===== config.mk =====
export PLATFORM = ihp-sg13g2
export DESIGN_NAME = glb_layer_launcher
export DESIGN_NICKNAME = d
export VERILOG_FILES = /design/src/rtl/glb_launcher_pkg.sv /design/src/rtl/glb_read_skid.sv /design/src/rtl/glb_layer_launcher.sv
export SDC_FILE = /design/constraint.sdc
export NUM_CORES = 1
export LEC_CHECK = 0
export CORE_MARGIN = 35
export CORE_UTILIZATION = 57
export DETAILED_ROUTE_END_ITERATION = 16
export DONT_BUFFER_PORTS = 1
export GPL_ROUTABILITY_DRIVEN = 0
export PLACE_DENSITY = 0.78
export SYNTH_ARGS = -nofsm -noshare
export SYNTH_HDL_FRONTEND = slang
export SYNTH_SLANG_ARGS = --single-unit

===== constraint.sdc =====
create_clock -name clk -period 2.4 [get_ports clk]
set_clock_uncertainty 0.1 [all_clocks]
set_input_delay 0.72 -clock clk [delete_from_list [all_inputs] [get_ports clk]]
set_output_delay 0.72 -clock clk [all_outputs]
set_load 0.01 [all_outputs]

===== src/rtl/glb_launcher_pkg.sv =====
// Shared types and constants for the GLB layer launcher.
// Latency: n/a (types and constants only).
// Backpressure: n/a.
package glb_launcher_pkg;

   // Launcher phases, visited in order once per layer
   typedef enum logic [1:0] {
      IDLE  = 2'd0,
      LOAD  = 2'd1,
      RUN   = 2'd2,
      DRAIN = 2'd3
   } launcher_state_e;

   // Bytes per GLB word: word index to byte address scale
   localparam int GLB_WORD_BYTES = 4;

   // All four byte lanes enabled
   localparam logic [3:0] GLB_FULL_MASK = 4'hF;

endpackage


===== src/rtl/glb_read_skid.sv =====
// Two-entry FIFO that catches GLB read data landing one cycle after issue.
// Latency: a pushed word is visible at head_o on the cycle after the push.
// Backpressure: push while full is dropped unless a pop happens in the same cycle.
module glb_read_skid #(
   parameter int W = 32
) (
   input  logic         clk,
   input  logic         rst,
   input  logic         push_i,
   input  logic [W-1:0] push_dat_i,
   input  logic         pop_i,
   output logic [W-1:0] head_o,
   output logic [1:0]   count_o,
   output logic         full_o,
   output logic         empty_o
);

   logic [W-1:0] mem_q [2];
   logic         wr_ptr_q;
   logic         rd_ptr_q;
   logic [1:0]   count_q;
   logic         pop_ok;
   logic         push_ok;

   assign empty_o = (count_q == 2'd0);
   assign full_o  = (count_q == 2'd2);
   assign count_o = count_q;
   assign head_o  = mem_q[rd_ptr_q];

   // A pop frees a slot in the same cycle, so push-while-full is fine alongside a pop
   assign pop_ok  = pop_i && !empty_o;
   assign push_ok = push_i && (!full_o || pop_ok);

   // Pointer and occupancy bookkeeping
   always_ff @(posedge clk or negedge rst) begin
      if (!rst) begin
         wr_ptr_q <= 1'b0;
         rd_ptr_q <= 1'b0;
         count_q  <= 2'd0;
      end else begin
         if (push_ok) wr_ptr_q <= ~wr_ptr_q;
         if (pop_ok)  rd_ptr_q <= ~rd_ptr_q;
         count_q <= count_q + 2'(push_ok) - 2'(pop_ok);
      end
   end

   // Data storage needs no reset: occupancy gates every read of it
   always_ff @(posedge clk) begin
      if (push_ok) mem_q[wr_ptr_q] <= push_dat_i;
   end

endmodule


===== src/rtl/glb_layer_launcher.sv =====
// Host-facing layer sequencer: load GLB, launch accelerator, drain opsums to host.
// Latency: load writes in the accept cycle; drain gives first word 2 cycles after DRAIN entry.
// Backpressure: in_ready only in LOAD; drain reads throttle so in-flight + buffered <= 2.
import glb_launcher_pkg::*;

module glb_layer_launcher #(
   parameter int DATA_SIZE = 32,
   parameter int ADDR_BITS = 32,
   parameter int LEN_BITS  = 16
) (
   input  logic                 clk,
   input  logic                 rst,
   input  logic                 cfg_valid,
   output logic                 cfg_ready,
   input  logic [ADDR_BITS-1:0] cfg_load_base,
   input  logic [LEN_BITS-1:0]  cfg_load_len,
   input  logic [ADDR_BITS-1:0] cfg_drain_base,
   input  logic [LEN_BITS-1:0]  cfg_drain_len,
   input  logic                 in_valid,
   output logic                 in_ready,
   input  logic [DATA_SIZE-1:0] in_data,
   output logic                 out_valid,
   input  logic                 out_ready,
   output logic [DATA_SIZE-1:0] out_data,
   output logic [3:0]           glb_we,
   output logic [ADDR_BITS-1:0] glb_w_addr,
   output logic [DATA_SIZE-1:0] glb_w_data,
   output logic [3:0]           glb_re,
   output logic [ADDR_BITS-1:0] glb_r_addr,
   input  logic [DATA_SIZE-1:0] glb_r_data,
   output logic                 glb_own,
   output logic                 start,
   input  logic                 done,
   output logic                 busy
);

   launcher_state_e      state_q;
   logic [ADDR_BITS-1:0] load_base_q;
   logic [LEN_BITS-1:0]  load_len_q;
   logic [ADDR_BITS-1:0] drain_base_q;
   logic [LEN_BITS-1:0]  drain_len_q;
   logic [LEN_BITS-1:0]  load_cnt_q;
   logic [LEN_BITS-1:0]  issue_cnt_q;
   logic [LEN_BITS-1:0]  pop_cnt_q;
   logic                 start_q;
   logic                 inflight_q;

   logic                 load_fire;
   logic                 load_last;
   logic                 issue_fire;
   logic                 pop_fire;
   logic                 pop_last;
   logic [2:0]           pending;
   logic [1:0]           skid_cnt;
   logic                 skid_full;
   logic                 skid_empty;
   logic [DATA_SIZE-1:0] skid_head;

   // Status and handshake decodes straight off the state register
   assign cfg_ready = (state_q == IDLE);
   assign busy      = (state_q != IDLE);
   assign in_ready  = (state_q == LOAD);
   assign glb_own   = (state_q != RUN);
   assign start     = start_q;

   // Load path: a host word is written to the GLB in the cycle it is accepted
   assign load_fire  = in_valid && in_ready;
   assign load_last  = (load_cnt_q == load_len_q - LEN_BITS'(1));
   assign glb_we     = load_fire ? GLB_FULL_MASK : 4'h0;
   assign glb_w_addr = load_base_q + ADDR_BITS'(load_cnt_q) * ADDR_BITS'(GLB_WORD_BYTES);
   assign glb_w_data = in_data;

   // Drain path: the skid head is the host-facing word
   assign out_valid = !skid_empty;
   assign out_data  = skid_head;
   assign pop_fire  = out_valid && out_ready;
   assign pop_last  = (pop_cnt_q == drain_len_q - LEN_BITS'(1));

   // Words already owed to the skid once this cycle's pop leaves; counting the
   // pop lets a new read issue against it, which keeps 1 word/cycle streaming
   assign pending = 3'(skid_cnt) + 3'(inflight_q) - 3'(pop_fire);

   assign issue_fire = (state_q == DRAIN) && (issue_cnt_q < drain_len_q) &&
                       (pending < 3'd2) && (!skid_full || pop_fire);
   assign glb_re     = issue_fire ? GLB_FULL_MASK : 4'h0;
   assign glb_r_addr = drain_base_q + ADDR_BITS'(issue_cnt_q) * ADDR_BITS'(GLB_WORD_BYTES);

   glb_read_skid #(
      .W(DATA_SIZE)
   ) u_skid (
      .clk       (clk),
      .rst       (rst),
      .push_i    (inflight_q),
      .push_dat_i(glb_r_data),
      .pop_i     (pop_fire),
      .head_o    (skid_head),
      .count_o   (skid_cnt),
      .full_o    (skid_full),
      .empty_o   (skid_empty)
   );

   // Layer sequencer: descriptor latch, word counters and the one-cycle start pulse
   always_ff @(posedge clk or negedge rst) begin
      if (!rst) begin
         state_q      <= IDLE;
         load_base_q  <= '0;
         load_len_q   <= '0;
         drain_base_q <= '0;
         drain_len_q  <= '0;
         load_cnt_q   <= '0;
         issue_cnt_q  <= '0;
         pop_cnt_q    <= '0;
         start_q      <= 1'b0;
         inflight_q   <= 1'b0;
      end else begin
         start_q    <= 1'b0;
         inflight_q <= issue_fire;
         case (state_q)
            IDLE: begin
               if (cfg_valid) begin
                  load_base_q  <= cfg_load_base;
                  load_len_q   <= cfg_load_len;
                  drain_base_q <= cfg_drain_base;
                  drain_len_q  <= cfg_drain_len;
                  load_cnt_q   <= '0;
                  issue_cnt_q  <= '0;
                  pop_cnt_q    <= '0;
                  if (cfg_load_len != '0) begin
                     state_q <= LOAD;
                  end else begin
                     state_q <= RUN;
                     start_q <= 1'b1;
                  end
               end
            end
            LOAD: begin
               if (load_fire) begin
                  load_cnt_q <= load_cnt_q + LEN_BITS'(1);
                  if (load_last) begin
                     state_q <= RUN;
                     start_q <= 1'b1;
                  end
               end
            end
            RUN: begin
               // done is honoured from the very first RUN cycle
               if (done) begin
                  state_q <= (drain_len_q == '0) ? IDLE : DRAIN;
               end
            end
            DRAIN: begin
               if (issue_fire) issue_cnt_q <= issue_cnt_q + LEN_BITS'(1);
               if (pop_fire) begin
                  pop_cnt_q <= pop_cnt_q + LEN_BITS'(1);
                  if (pop_last) state_q <= IDLE;
               end
            end
            default: state_q <= IDLE;
         endcase
      end
   end

endmodule


===== ihp-sg13g2_excerpts/config.mk =====
# From ihp-sg13g2/config.mk (excerpt)
# The design's config.mk overrides what is set with ?=.
export DONT_USE_CELLS += \
sg13g2_lgcp_1 \
sg13g2_sighold \
sg13g2_slgcp_1 \
sg13g2_dfrbp_2
export CORE_MARGIN ?= 17.5
export PLACE_DENSITY ?= 0.65
export MIN_ROUTING_LAYER    ?= Metal2
export MAX_ROUTING_LAYER    ?= Metal5

===== ihp-sg13g2_excerpts/tech.lef =====
# From ihp-sg13g2/lef/sg13g2_tech.lef (excerpt)
LAYER Metal1
  TYPE ROUTING ;
  DIRECTION HORIZONTAL ;
  PITCH 0.42 ;
  WIDTH 0.16 ;
END Metal1
LAYER Metal2
  TYPE ROUTING ;
  DIRECTION VERTICAL ;
  PITCH 0.48 ;
  WIDTH 0.20 ;
END Metal2
LAYER Metal3
  TYPE ROUTING ;
  DIRECTION HORIZONTAL ;
  PITCH 0.42 ;
  WIDTH 0.20 ;
END Metal3
LAYER Metal4
  TYPE ROUTING ;
  DIRECTION VERTICAL ;
  PITCH 0.48 ;
  WIDTH 0.20 ;
END Metal4
LAYER Metal5
  TYPE ROUTING ;
  DIRECTION HORIZONTAL ;
  PITCH 0.42 ;
  WIDTH 0.20 ;
END Metal5
# From ihp-sg13g2/lef/sg13g2_stdcell.lef (excerpt)
SITE CoreSite
  CLASS CORE ;
  SIZE 0.48 BY 3.78 ;
END CoreSite

===== ihp-sg13g2_excerpts/setRC.tcl =====
# From ihp-sg13g2/setRC.tcl (excerpt)
# Resistance in kohm and capacitance in pF, per um of wire. Final timing uses extracted values instead.
set_layer_rc -layer Metal2 -resistance 2.53519E-03 -capacitance 1.69121E-04
set_layer_rc -layer Metal3 -resistance 1.54329E-03 -capacitance 1.82832E-04
set_layer_rc -layer Metal4 -resistance 6.31424E-04 -capacitance 1.66454E-04
set_layer_rc -layer Metal5 -resistance 6.84051E-04 -capacitance 8.57431E-05
set_wire_rc -signal -resistance 2.07259E-03 -capacitance 1.73072E-04
set_wire_rc -clock -resistance 2.48603E-03 -capacitance 1.44812E-04

===== ihp-sg13g2_excerpts/cells.lib =====
/* An excerpt, not the whole library; the values are those that the flow read. It holds, for a
   selection of cell families, the type with the most instances after synthesis of run 1. It also
   covers part of the worst setup path after synthesis of run 1. Some of that path's arcs have their
   delay table, with only the index points near the path's slews and loads. Where several tables fit
   an arc's edges, the slowest sets its delay; tables that set no delay on this path are left out.
   The other tables are samples, cut to their first index points. Other cells, attributes and tables
   are omitted. */
/* ihp-sg13g2/lib/sg13g2_stdcell_typ_1p20V_25C.lib */
library (sg13g2_stdcell_typ_1p20V_25C) {
  delay_model : table_lookup;
  capacitive_load_unit (1,pf);
  leakage_power_unit : "1pW";
  time_unit : "1ns";
  voltage_unit : "1V";
  nom_temperature : 25;
  nom_voltage : 1.2;
  operating_conditions (sg13g2_stdcell_typ_1p20V_25C) {
    process : 1;
    temperature : 25;
    voltage : 1.2;
  }
  lu_table_template (TIMING_DELAY_7x7ds1) {
    variable_1 : input_net_transition;
    variable_2 : total_output_net_capacitance;
  }
  power_lut_template (passive_POWER_7x1ds1) {
    variable_1 : input_transition_time;
  }
  cell (sg13g2_a21o_1) {
    area : 12.7008;
    pin (X) {
      direction : "output";
      function : "((A1*A2)+B1)";
      timing () {
        related_pin : "A1";
        timing_sense : positive_unate;
        timing_type : combinational;
        when : "!B1";
        cell_fall (TIMING_DELAY_7x7ds1) {
          index_1 ("0.0186, 0.0966");
          index_2 ("0.001, 0.0234");
          values ( \
            "0.0920313, 0.15567", \
            "0.121914, 0.18623" \
          );
        }
      }
    }
    pin (A1) {
      direction : "input";
      capacitance : 0.00271758;
    }
    pin (A2) {
      direction : "input";
      capacitance : 0.00280734;
    }
    pin (B1) {
      direction : "input";
      capacitance : 0.00263163;
    }
  }
  cell (sg13g2_and3_2) {
    area : 12.7008;
    pin (X) {
      direction : "output";
      function : "(A*B*C)";
      timing () {
        related_pin : "C";
        timing_sense : positive_unate;
        timing_type : combinational;
        cell_fall (TIMING_DELAY_7x7ds1) {
          index_1 ("0.0186, 0.0966");
          index_2 ("0.001, 0.0468");
          values ( \
            "0.0819688, 0.148998", \
            "0.122864, 0.19063" \
          );
        }
      }
    }
    pin (A) {
      direction : "input";
      capacitance : 0.00255446;
    }
    pin (B) {
      direction : "input";
      capacitance : 0.00252396;
    }
    pin (C) {
      direction : "input";
      capacitance : 0.00252784;
    }
  }
  cell (sg13g2_buf_1) {
    area : 7.2576;
    cell_leakage_power : 110.317;
    pin (X) {
      direction : "output";
      function : "A";
    }
    pin (A) {
      direction : "input";
      capacitance : 0.00226339;
    }
  }
  cell (sg13g2_buf_8) {
    area : 23.5872;
    pin (X) {
      direction : "output";
      function : "A";
      timing () {
        related_pin : "A";
        timing_sense : positive_unate;
        timing_type : combinational;
        cell_fall (TIMING_DELAY_7x7ds1) {
          index_1 ("0.0186, 0.0966");
          index_2 ("0.001, 0.1872, 0.312");
          values ( \
            "0.0630408, 0.128584, 0.164302", \
            "0.100198, 0.166951, 0.202729" \
          );
        }
      }
    }
    pin (A) {
      direction : "input";
      capacitance : 0.00856578;
    }
  }
  cell (sg13g2_dfrbpq_1) {
    area : 48.9888;
    cell_leakage_power : 510.516;
    pin (Q) {
      direction : "output";
      function : "IQ";
      timing () {
        related_pin : "CLK";
        timing_sense : non_unate;
        timing_type : rising_edge;
        cell_fall (TIMING_DELAY_7x7ds1) {
          index_1 ("0.0186, 0.0966");
          index_2 ("0.001, 0.0234");
          values ( \
            "0.154285, 0.209118", \
            "0.191894, 0.246853" \
          );
        }
      }
    }
    pin (CLK) {
      direction : "input";
      capacitance : 0.00276968;
      internal_power () {
        rise_power (passive_POWER_7x1ds1) {
          index_1 ("0.0186, 0.0966, 0.174");
          values ( \
            "0.0110468, 0.0106605, 0.0106869" \
          );
        }
      }
    }
    pin (D) {
      direction : "input";
      capacitance : 0.00141962;
    }
    pin (RESET_B) {
      direction : "input";
      capacitance : 0.00508666;
    }
    ff (IQ,IQN) {
      clear : "RESET_B'";
      clocked_on : "CLK";
      next_state : "D";
    }
  }
  cell (sg13g2_mux2_1) {
    area : 18.144;
    cell_leakage_power : 246.339;
    pin (X) {
      direction : "output";
      function : "(!S*A0)+(S*A1)";
    }
    pin (A0) {
      direction : "input";
      capacitance : 0.00278055;
    }
    pin (A1) {
      direction : "input";
      capacitance : 0.00288461;
    }
    pin (S) {
      direction : "input";
      capacitance : 0.00505031;
    }
  }
  cell (sg13g2_nand2_1) {
    area : 7.2576;
    cell_leakage_power : 81.2456;
    pin (Y) {
      direction : "output";
      function : "!(A*B)";
    }
    pin (A) {
      direction : "input";
      capacitance : 0.00288593;
    }
    pin (B) {
      direction : "input";
      capacitance : 0.00297812;
    }
  }
  cell (sg13g2_nand4_1) {
    area : 10.8864;
    pin (Y) {
      direction : "output";
      function : "!(A*B*C*D)";
      timing () {
        related_pin : "C";
        timing_sense : negative_unate;
        timing_type : combinational;
        cell_fall (TIMING_DELAY_7x7ds1) {
          index_1 ("0.0966, 0.174");
          index_2 ("0.001, 0.0234, 0.039");
          values ( \
            "0.10484, 0.287102, 0.410026", \
            "0.122763, 0.31317, 0.436788" \
          );
        }
      }
    }
    pin (A) {
      direction : "input";
      capacitance : 0.00287103;
    }
    pin (B) {
      direction : "input";
      capacitance : 0.00301034;
    }
    pin (C) {
      direction : "input";
      capacitance : 0.00302907;
    }
    pin (D) {
      direction : "input";
      capacitance : 0.00299934;
    }
  }
  cell (sg13g2_o21ai_1) {
    area : 9.072;
    pin (Y) {
      direction : "output";
      function : "!((A1+A2)*B1)";
      timing () {
        related_pin : "B1";
        timing_sense : negative_unate;
        timing_type : combinational;
        when : "(!A1 * A2)";
        cell_rise (TIMING_DELAY_7x7ds1) {
          index_1 ("0.0186, 0.0966");
          index_2 ("0.001, 0.0234");
          values ( \
            "0.0262113, 0.103863", \
            "0.049992, 0.147256" \
          );
        }
      }
    }
    pin (A1) {
      direction : "input";
      capacitance : 0.00337155;
    }
    pin (A2) {
      direction : "input";
      capacitance : 0.0033406;
    }
    pin (B1) {
      direction : "input";
      capacitance : 0.00320963;
    }
  }
  cell (sg13g2_or4_1) {
    area : 14.5152;
    pin (X) {
      direction : "output";
      function : "(A+B+C+D)";
      timing () {
        related_pin : "A";
        timing_sense : positive_unate;
        timing_type : combinational;
        cell_fall (TIMING_DELAY_7x7ds1) {
          index_1 ("0.0966, 0.174");
          index_2 ("0.001, 0.0234, 0.039");
          values ( \
            "0.21251, 0.299456, 0.341238", \
            "0.231399, 0.318971, 0.360401" \
          );
        }
      }
    }
    pin (A) {
      direction : "input";
      capacitance : 0.00258785;
    }
    pin (B) {
      direction : "input";
      capacitance : 0.00249715;
    }
    pin (C) {
      direction : "input";
      capacitance : 0.00246439;
    }
    pin (D) {
      direction : "input";
      capacitance : 0.00238229;
    }
  }
  cell (sg13g2_xnor2_1) {
    area : 14.5152;
    cell_leakage_power : 194.767;
    pin (Y) {
      direction : "output";
      function : "!(A^B)";
    }
    pin (A) {
      direction : "input";
      capacitance : 0.00562179;
    }
    pin (B) {
      direction : "input";
      capacitance : 0.00508831;
    }
  }
}

## Use of the excerpt's cells after synthesis of run 1

Instances and area:

| cell type | number | area (µm²) |
|---|---|---|
| dfrbpq_1 | 216 | 10581.6 |
| mux2_1 | 188 | 3411.1 |
| buf_1 | 125 | 907.2 |
| xnor2_1 | 95 | 1378.9 |
| nand2_1 | 92 | 667.7 |
| o21ai_1 | 82 | 743.9 |
| nand4_1 | 21 | 228.6 |
| a21o_1 | 10 | 127.0 |
| buf_8 | 8 | 188.7 |
| or4_1 | 6 | 87.1 |
| and3_2 | 2 | 25.4 |
| types not in the excerpt (27) | 489 | 4816.7 |
| all cells | 1334 | 23163.9 |

## Cell delays on the worst setup path before layout of run 1

OpenSTA, ideal clock, no wires.

- Kind: reg-to-output
- Clock arrival at the launching flip-flop: 0.0000 ns

Arcs:

| cell type | timing arc | transitions | input transition (ns) | fanout | output load (pF) | cell delay (ns) | arrival at the output (ns) |
|---|---|---|---|---|---|---|---|
| dfrbpq_1 | CLK->Q | rise->fall | 0.0000 | 1 | 0.0168 | 0.1839 | 0.1839 |
| buf_16 | A->X | fall->fall | 0.0597 | 9 | 0.0280 | 0.0875 | 0.2714 |
| a21o_1 | A1->X | fall->fall | 0.0226 | 1 | 0.0060 | 0.1078 | 0.3791 |
| a21oi_2 | A2->Y | fall->rise | 0.0365 | 6 | 0.0209 | 0.1165 | 0.4956 |
| a221oi_1 | A2->Y | rise->fall | 0.1122 | 3 | 0.0077 | 0.1251 | 0.6206 |
| or4_1 | A->X | fall->fall | 0.1048 | 2 | 0.0054 | 0.2316 | 0.8522 |
| and3_2 | C->X | fall->fall | 0.0498 | 1 | 0.0084 | 0.1093 | 0.9615 |
| buf_8 | A->X | fall->fall | 0.0310 | 9 | 0.0297 | 0.0791 | 1.0406 |
| a221oi_1 | A1->Y | fall->rise | 0.0270 | 1 | 0.0031 | 0.1290 | 1.1696 |
| nand4_1 | C->Y | rise->fall | 0.1102 | 4 | 0.0139 | 0.2140 | 1.3836 |
| a21o_1 | A2->X | fall->fall | 0.1889 | 1 | 0.0031 | 0.1630 | 1.5466 |
| o21ai_1 | B1->Y | fall->rise | 0.0304 | 2 | 0.0082 | 0.0556 | 1.6022 |
| a221oi_1 | A2->Y | rise->fall | 0.1385 | 1 | 0.0100 | 0.1452 | 1.7474 |

- Data arrival time: 1.7474 ns
- Data required time: 1.5800 ns
- Path slack: -0.1674 ns

==> flow_metrics.tcl, run 1 <==
set metrics [dict create \
    run_status "finished with violations" \
    violations_in_the_final_reports "setup timing" \
    fin_crit_ns 2.88 \
    final_period_utilization_pct 120 \
    cts.clk_slew.worst_paths_ns 0.03 \
    drtIter0Drc 443 \
    timing.final.setup_violations 45 \
    timing.critical_path.slowest_stage_cell "sg13g2_or4_1" \
    chipHeight_um 272 \
    total_switching_power_mw 1.41 \
    layout.nets 1665 \
    cts_max_path_buffers 3 \
    drv.max_cap_violation_count 0 \
    worst_setup_path_end_kind "output pin" \
    first_global_vias 9647 \
    max_slew.worst_pin.slew_ns 0.331 \
    achievable-frequency_ghz 0.347 \
    maximum_number_of_pins_on_one_net_before_global_route_repair 153 \
    cts.root.buffer_cell "sg13g2_buf_8" \
    synth.ff_latch_count 216 \
    global_route.usage.metal4_pct 0.208 \
    drcViolationCount 0 \
    cp.required_ns 1.58 \
    setup_ws_ns -0.484 \
    grt-busiest-layer "Metal2" \
    power.switching_fraction_pct 16.7 \
    htree_num_levels 2 \
    signed_area_change_from_the_synthesized_netlist_to_the_final_layout_pct 10.5 \
    synth-seq-area-share_pct 45.7 \
    finalHoldWorstSlack_ns 0.178 \
    gr-usage-all-layers_pct 8.14 \
    leakage_nw 1040 \
    netlist-cell-type-count 38 \
    synth_top_cell_area_share_pct 45.7 \
    grt_pass1_wl_mm 69.9 \
    floorplan.rows 52 \
    routedWlPerCell_um 31.7 \
    hold_path_startpoint "u_skid.rd_ptr_q$_DFFE_PN0P_" \
    clkPwrFrac_pct 33.9 \
    chipWidth_um 272 \
    finalCoreUtilization_pct 64.7 \
    syn_area_per_cell_um2 17.4 \
    clock_latency_ns 0.31 \
    post-layout-total-power_mw 8.46 \
    tightest_slew_margin_relative_to_the_limit_pct 86.8 \
    reg2regPathDepth 9 \
    fanout_violations 0 \
    synth.largest_area_cell "sg13g2_dfrbpq_1" \
    worst_setup_path_startpoint "drain_base_q[2]$_DFFE_PN0P_" \
    fp.coreArea_um2 39500 \
    detail_route.first_pass.iterations 4 \
    tritoncts.num_buffers 32 \
    viasPerCell 6.32 \
    worst_ep_arrival_time_ns 2.06 \
    netlist_instances 1334 \
    startpoint_type "flip-flop" \
    dpl-instance-area_um2 23600 \
    synth.cell_area_um2 23200 \
    crit-reg2reg-launch "drain_len_q[1]$_DFFE_PN0P_" \
    hold_buffers 0 \
    wl_mm 47.5 \
    critical-path-max-stage-delay_ns 0.21 \
    number_of_antenna_violations_at_the_first_check_in_global_routing 0 \
    final-hold-violation-count 0 \
    hold-path-cell-count 1 \
    post_layout_cell_count 1498 \
    ant_nets 0 \
    initial_core_util_pct 58.6 \
    vias 9464 \
    grtUsagemetal3_pct 13.9 \
    dominantRegCellSynth "sg13g2_dfrbpq_1" \
    numPlacedInstances 1417 \
    final.fill_count 1886 \
    n_antenna_cell 0 \
    netlist_top_cells_area "sg13g2_dfrbpq_1, sg13g2_mux2_1, sg13g2_xnor2_1, sg13g2_buf_1, sg13g2_o21ai_1" \
    cts.sinks 216 \
    post_route_cells_drive_above_1_share_pct 9.08 \
    maxSlewViolCount 0 \
    portBuffers 0 \
    critical_path_class "flip-flop to output pin" \
    cell_breakdown_of_the_critical_path "a21o_1 -> a21oi_2 -> a221oi_1 -> buf_2 -> or4_1 -> and3_2 -> a221oi_1 -> nand4_1 -> buf_2 -> buf_2 -> a221oi_1 -> buf_4" \
    cts_tree "done" \
    globalRoute.totalOverflow 0 \
    hold_path.class "flip-flop to flip-flop" \
    power_frac_comb_pct 7.6 \
    seq_power_share_pct 58.5 \
    design.portCount 308 \
    power_density_nw_per_um2 330 \
    reg2reg_setup_slack_ns 0.25 \
    p_int_mw 7.04 \
    die-area_um2 73800 \
    unrepaired_setup_endpoints_after_global_routing "true" \
    yosys_warnings 1 \
    grtUsagemetal2_pct 18.9 \
    worst-path-max-fanout 6 \
    dp_hpwl_mm 37.5 \
    post_route_cell_area_um2 25600 \
    tapcell.inserted 0 \
    vdd_ir_drop_max_v 0.00661 \
]
-- Yosys cell counts, types with 2 or more instances --
master / number
sg13g2_a21o_1: 10
sg13g2_a21oi_1: 58
sg13g2_a221oi_1: 12
sg13g2_a22oi_1: 14
sg13g2_and2_1: 20
sg13g2_and3_1: 7
sg13g2_and3_2: 2
sg13g2_and4_1: 4
sg13g2_buf_1: 125
sg13g2_buf_2: 13
sg13g2_buf_4: 8
sg13g2_buf_8: 8
sg13g2_dfrbpq_1: 216
sg13g2_inv_1: 45
sg13g2_mux2_1: 188
sg13g2_nand2_1: 92
sg13g2_nand2b_1: 22
sg13g2_nand3_1: 40
sg13g2_nand3b_1: 5
sg13g2_nand4_1: 21
sg13g2_nor2_1: 88
sg13g2_nor2b_1: 22
sg13g2_nor3_1: 23
sg13g2_nor3_2: 2
sg13g2_nor4_1: 14
sg13g2_nor4_2: 3
sg13g2_o21ai_1: 82
sg13g2_or2_1: 15
sg13g2_or3_1: 16
sg13g2_or3_2: 2
sg13g2_or4_1: 6
sg13g2_xnor2_1: 95
sg13g2_xor2_1: 51
-- final cells by class --
cell class | instances | area, um^2 | area share [%]
Inverter | 45 | 247 | 0.964
Multi-Input combinational cell | 917 | 11100 | 43.4
Clock buffer | 33 | 1390 | 5.42
Timing Repair Buffer | 223 | 1770 | 6.91
Sequential cell | 216 | 10600 | 41.5
Tie cell | 64 | 464 | 1.82
-- through the flow --
stage	TNS (ns)	setup WS, ns
3_5_place_dp	-2.06	-0.163
2_1_floorplan	-0.206	-0.104
5_1_grt	-20.46	-0.637
6_report	-12.68	-0.484
3_3_place_gp	-0.522	-0.0738
4_1_cts	-13.05	-0.476
-- registers in the layout, summed over array words and instances, names as in the netlist --
register         count
issue_cnt_q         16
drain_base_q        32
u_skid.wr_ptr_q      1
u_skid.mem_q        64
u_skid.rd_ptr_q      1
pop_cnt_q           16
load_len_q          16
start                1
state_q              2
inflight_q           1
load_cnt_q          16
load_base_q         32
drain_len_q         16
u_skid.count_o       2
-- worst max-delay path: cells and delay by family (launching register included) --
kind	cells	cell delay (ns)
buffers and inverters	4	0.44
AO/OA/AOI/OAI	5	0.62
AND/OR/NAND/NOR	3	0.51
flip-flops	1	0.18
-- power by group through the flow --
stage	sequential [mW]	clock (mW)	combinational [mW]
floorplan	4.96	0	0.517
finish	4.94	2.87	0.644
detailed placement	4.98	0	0.632
global placement	4.97	0	0.621
global route	4.95	3.01	0.705
CTS	4.94	2.89	0.650
-- path summary, 6_finish.rpt --
path | to
max | glb_r_addr[17]
min | u_skid.rd_ptr_q$_DFFE_PN0P_
max reg2reg | state_q[0]$_DFFE_PN0P_
min reg2reg | u_skid.rd_ptr_q$_DFFE_PN0P_
max in group asynchronous | pop_cnt_q[6]$_DFFE_PN0P_
min in group asynchronous | drain_base_q[22]$_DFFE_PN0P_
-- routing by layer --
layer,vias to the layer above,wire length (um)
Metal5,-,12
Metal4,2,1180
Metal3,208,22700
Metal2,4324,23700
Metal1,4930,-
-- cell usage in the layout, fill, tap and decap left out, types with 6 or more instances in the layout --
cell type        netlist  layout
sg13g2_nand3_1        40      40
sg13g2_nand2_1        92      83
sg13g2_dfrbpq_2        0      14
sg13g2_nor3_2          2       6
sg13g2_buf_16          1      28
sg13g2_a21oi_1        58      51
sg13g2_nand4_1        21      21
sg13g2_nor2_1         88      79
sg13g2_buf_1         125     178
sg13g2_inv_1          45      44
sg13g2_nor3_1         23      19
sg13g2_xor2_1         51      51
sg13g2_buf_8           8       9
sg13g2_o21ai_1        82      82
sg13g2_xnor2_1        95      95
sg13g2_or2_1          15      15
sg13g2_and2_1         20      20
sg13g2_nor2b_1        22      21
sg13g2_a21oi_2         1       8
sg13g2_nor2_2          0       9
sg13g2_mux2_1        188     188
sg13g2_a22oi_1        14      14
sg13g2_and3_1          7       7
sg13g2_a21o_1         10      10
sg13g2_tiehi           1      64
sg13g2_a221oi_1       12      12
sg13g2_or3_1          16      16
sg13g2_nor4_1         14      12
sg13g2_nand2_2         0       9
sg13g2_nand2b_1       22      22
sg13g2_or4_1           6       6
sg13g2_buf_2          13      39
sg13g2_dfrbpq_1      216     202
-- kinds of logic after synthesis --
family          Yosys count  share of synthesized area [%]
xor+xnor                146                           9.15
other cells               1                         0.0313
buf+inv                 200                           6.99
flops                   216                           45.7
compound gates          177                           7.50
mux                     190                           15.0
simple gates            404                           15.7
-- what timing repair did --
action | CTS | global route
pin swaps | 54 | 55
setup endpoints to repair | 48 | 51
setup buffers | 47 | 19
resized for setup | 47 | 25
(Power assumes the default switching activity.)
==> run 2: changes to the inputs <==
- CORE_UTILIZATION: 57 -> 60
- PLACE_DENSITY: 0.78 -> 0.79
- clock period: 2.4 -> 3 ns (I/O delays scaled with it)
==> run 2 against run 1 <==
The flow still finishes with violations (setup timing). Worst hold slack improved by 0.013 ns. Clock power fell by 21%. First-iteration DRC count rose by 3.4%. Final area fell by 2.5%. Core utilization rose by 1.2 points. Critical endpoint unchanged. Largest cell class unchanged.
==> flow_metrics.tcl, run 2 (synthesis results as in run 1) <==
set metrics [dict create \
    run_status "finished with violations" \
    violations_in_the_final_reports "setup timing" \
    max_flop_register "u_skid.mem_q" \
    routedWlPerCell_um 32.8 \
    drtIter0Drc 458 \
    most_common_library_cell_in_the_layout_ignoring_fill_and_taps "sg13g2_dfrbpq_1" \
    reg2reg_setup_slack_ns 0.82 \
    post_route_cells_drive_above_1_share_pct 7.63 \
    vias 9273 \
    power_density_nw_per_um2 270 \
    dpl-instance-area_um2 22800 \
    layout.cells.most_common_list "sg13g2_dfrbpq_1, sg13g2_mux2_1, sg13g2_buf_1, sg13g2_xnor2_1, sg13g2_nand2_1" \
    leakage_nw 965 \
    layout.nets 1582 \
    design.portCount 308 \
    first_global_vias 9241 \
    setup_ws_ns -0.124 \
    reg2regPathDepth 11 \
    fin_tns_setup_ns -1.06 \
    finalHoldWorstSlack_ns 0.191 \
    worst_ep_arrival_time_ns 2.12 \
    ant_nets 0 \
    wl_metal4_mm 1.48 \
    maxSlewViolCount 0 \
    detail_route.first_pass.iterations 4 \
    fin_crit_ns 3.12 \
    cts_max_path_buffers 3 \
    clock_latency_ns 0.30 \
    tightest_slew_margin_relative_to_the_limit_pct 83.2 \
    tritoncts.num_buffers 32 \
    worst-path-max-fanout 4 \
    htree_num_levels 2 \
    metal2Wirelength_mm 25.1 \
    die-area_um2 71000 \
    dp_hpwl_mm 35.7 \
    grt_pass1_wl_mm 68.6 \
    startpoint_type "flip-flop" \
    n_antenna_cell 0 \
    crit-reg2reg-launch "load_cnt_q[0]$_DFFE_PN0P_" \
    tapcell.inserted 0 \
    cts.root.buffer_cell "sg13g2_buf_8" \
    wl_metal3_mm 19.8 \
    maximum_number_of_pins_on_one_net_before_global_route_repair 153 \
    fp.coreArea_um2 37800 \
    final-hold-violation-count 0 \
    unrepaired_setup_endpoints_after_global_routing "true" \
    hold_end "u_skid.wr_ptr_q$_DFFE_PN0P_" \
    cts_tree "done" \
    worst_setup_path_end_kind "output pin" \
    chipWidth_um 266 \
    initial_core_util_pct 61.2 \
    post_route_cell_area_um2 25000 \
    crit-reg2reg-capture "load_cnt_q[15]$_DFFE_PN0P_" \
    signed_area_change_from_the_synthesized_netlist_to_the_final_layout_pct 7.74 \
    critical_path_class "flip-flop to output pin" \
    cp.required_ns 2.00 \
    hold-path-cell-count 1 \
    largest_register_ff_count 64 \
    hold_path.class "flip-flop to flip-flop" \
    numPlacedInstances 1321 \
    viasPerCell 6.55 \
    max_slew.worst_pin.slew_ns 0.421 \
    drcViolationCount 0 \
    gr-usage-all-layers_pct 8.16 \
    final_period_utilization_pct 104 \
    post_layout_cell_count 1415 \
    portBuffers 0 \
    drv.max_cap_violation_count 0 \
    timing.final.setup_violations 14 \
    largestRegisters "u_skid.mem_q x64, drain_base_q x32, load_base_q x32" \
    chipHeight_um 266 \
    fanout_violations 0 \
    achievable-frequency_ghz 0.320 \
    cts.sinks 216 \
    vdd_ir_drop_max_v 0.00271 \
    floorplan.rows 51 \
    number_of_antenna_violations_at_the_first_check_in_global_routing 0 \
    hold_path_startpoint "u_skid.wr_ptr_q$_DFFE_PN0P_" \
    post-layout-total-power_mw 6.75 \
    globalRoute.totalOverflow 0 \
    cts.clk_slew.worst_paths_ns 0.03 \
    wl_mm 46.4 \
    worst_setup_path_startpoint "issue_cnt_q[0]$_DFFE_PN0P_" \
]
-- run 2: cell type report --
type                       count  area [um^2]
fill                        1768        12900
multi-input combinational    917        11100
sequential                   216        10600
clock buffer                  33         1390
timing repair buffer         140         1160
tie                           64          464
inverter                      45          247
-- run 2: critical path, cell delays in order (launching register included) --
cell	delay, ns
sg13g2_dfrbpq_2	0.19
sg13g2_a21o_1	0.12
sg13g2_a21oi_2	0.08
sg13g2_a221oi_1	0.24
sg13g2_buf_1	0.13
sg13g2_or4_1	0.10
sg13g2_and3_2	0.19
sg13g2_buf_8	0.09
sg13g2_o21ai_1	0.05
sg13g2_nand4_1	0.06
sg13g2_buf_4	0.11
sg13g2_a21o_1	0.11
sg13g2_o21ai_1	0.08
sg13g2_a221oi_1	0.28
-- run 2: through the flow --
stage	utilization, %	setup WS, ns
global placement	60.3	0.155
CTS	65.1	-0.0891
global route	65.9	-0.306
floorplan	-	0.253
finish	65.9	-0.124
detailed placement	60.3	0.0687
-- run 2: where the power goes --
part / total, mW / switching [mW] / internal [mW]
clock network: 2.28 / 0.813 / 1.47
logic: 0.487 / 0.263 / 0.224
registers: 3.98 / 0.0479 / 3.93
total: 6.75 / 1.12 / 5.62
-- run 2: worst max-delay path by stage --
| stage | end | slack (ns) | cells past startpoint |
|---|---|---|---|
| 2_1_floorplan | glb_r_addr[17] | 0.25 | 12 |
| 3_3_place_gp | glb_r_addr[31] | 0.15 | 10 |
| 3_5_place_dp | glb_r_addr[31] | 0.07 | 10 |
| 4_1_cts | glb_r_addr[30] | -0.09 | 12 |
| 5_1_grt | glb_r_addr[17] | -0.31 | 13 |
| 6_report | glb_r_addr[17] | -0.12 | 13 |
-- run 2: what timing repair did --
item | in CTS | in global routing
setup buffers | 39 | 37
endpoints found under the setup margin | 30 | 39
pin swaps | 34 | 43
gates resized for setup | 30 | 29
hold buffers | 0 | 0
-- run 2: routing by layer --
metal	track usage, %	vias to the layer above	part of all wire, %
Metal1	-	4758	-
Metal2	20.5	4322	54
Metal3	12.6	191	43
Metal4	0.348	2	3.2
Metal5	0	-	0
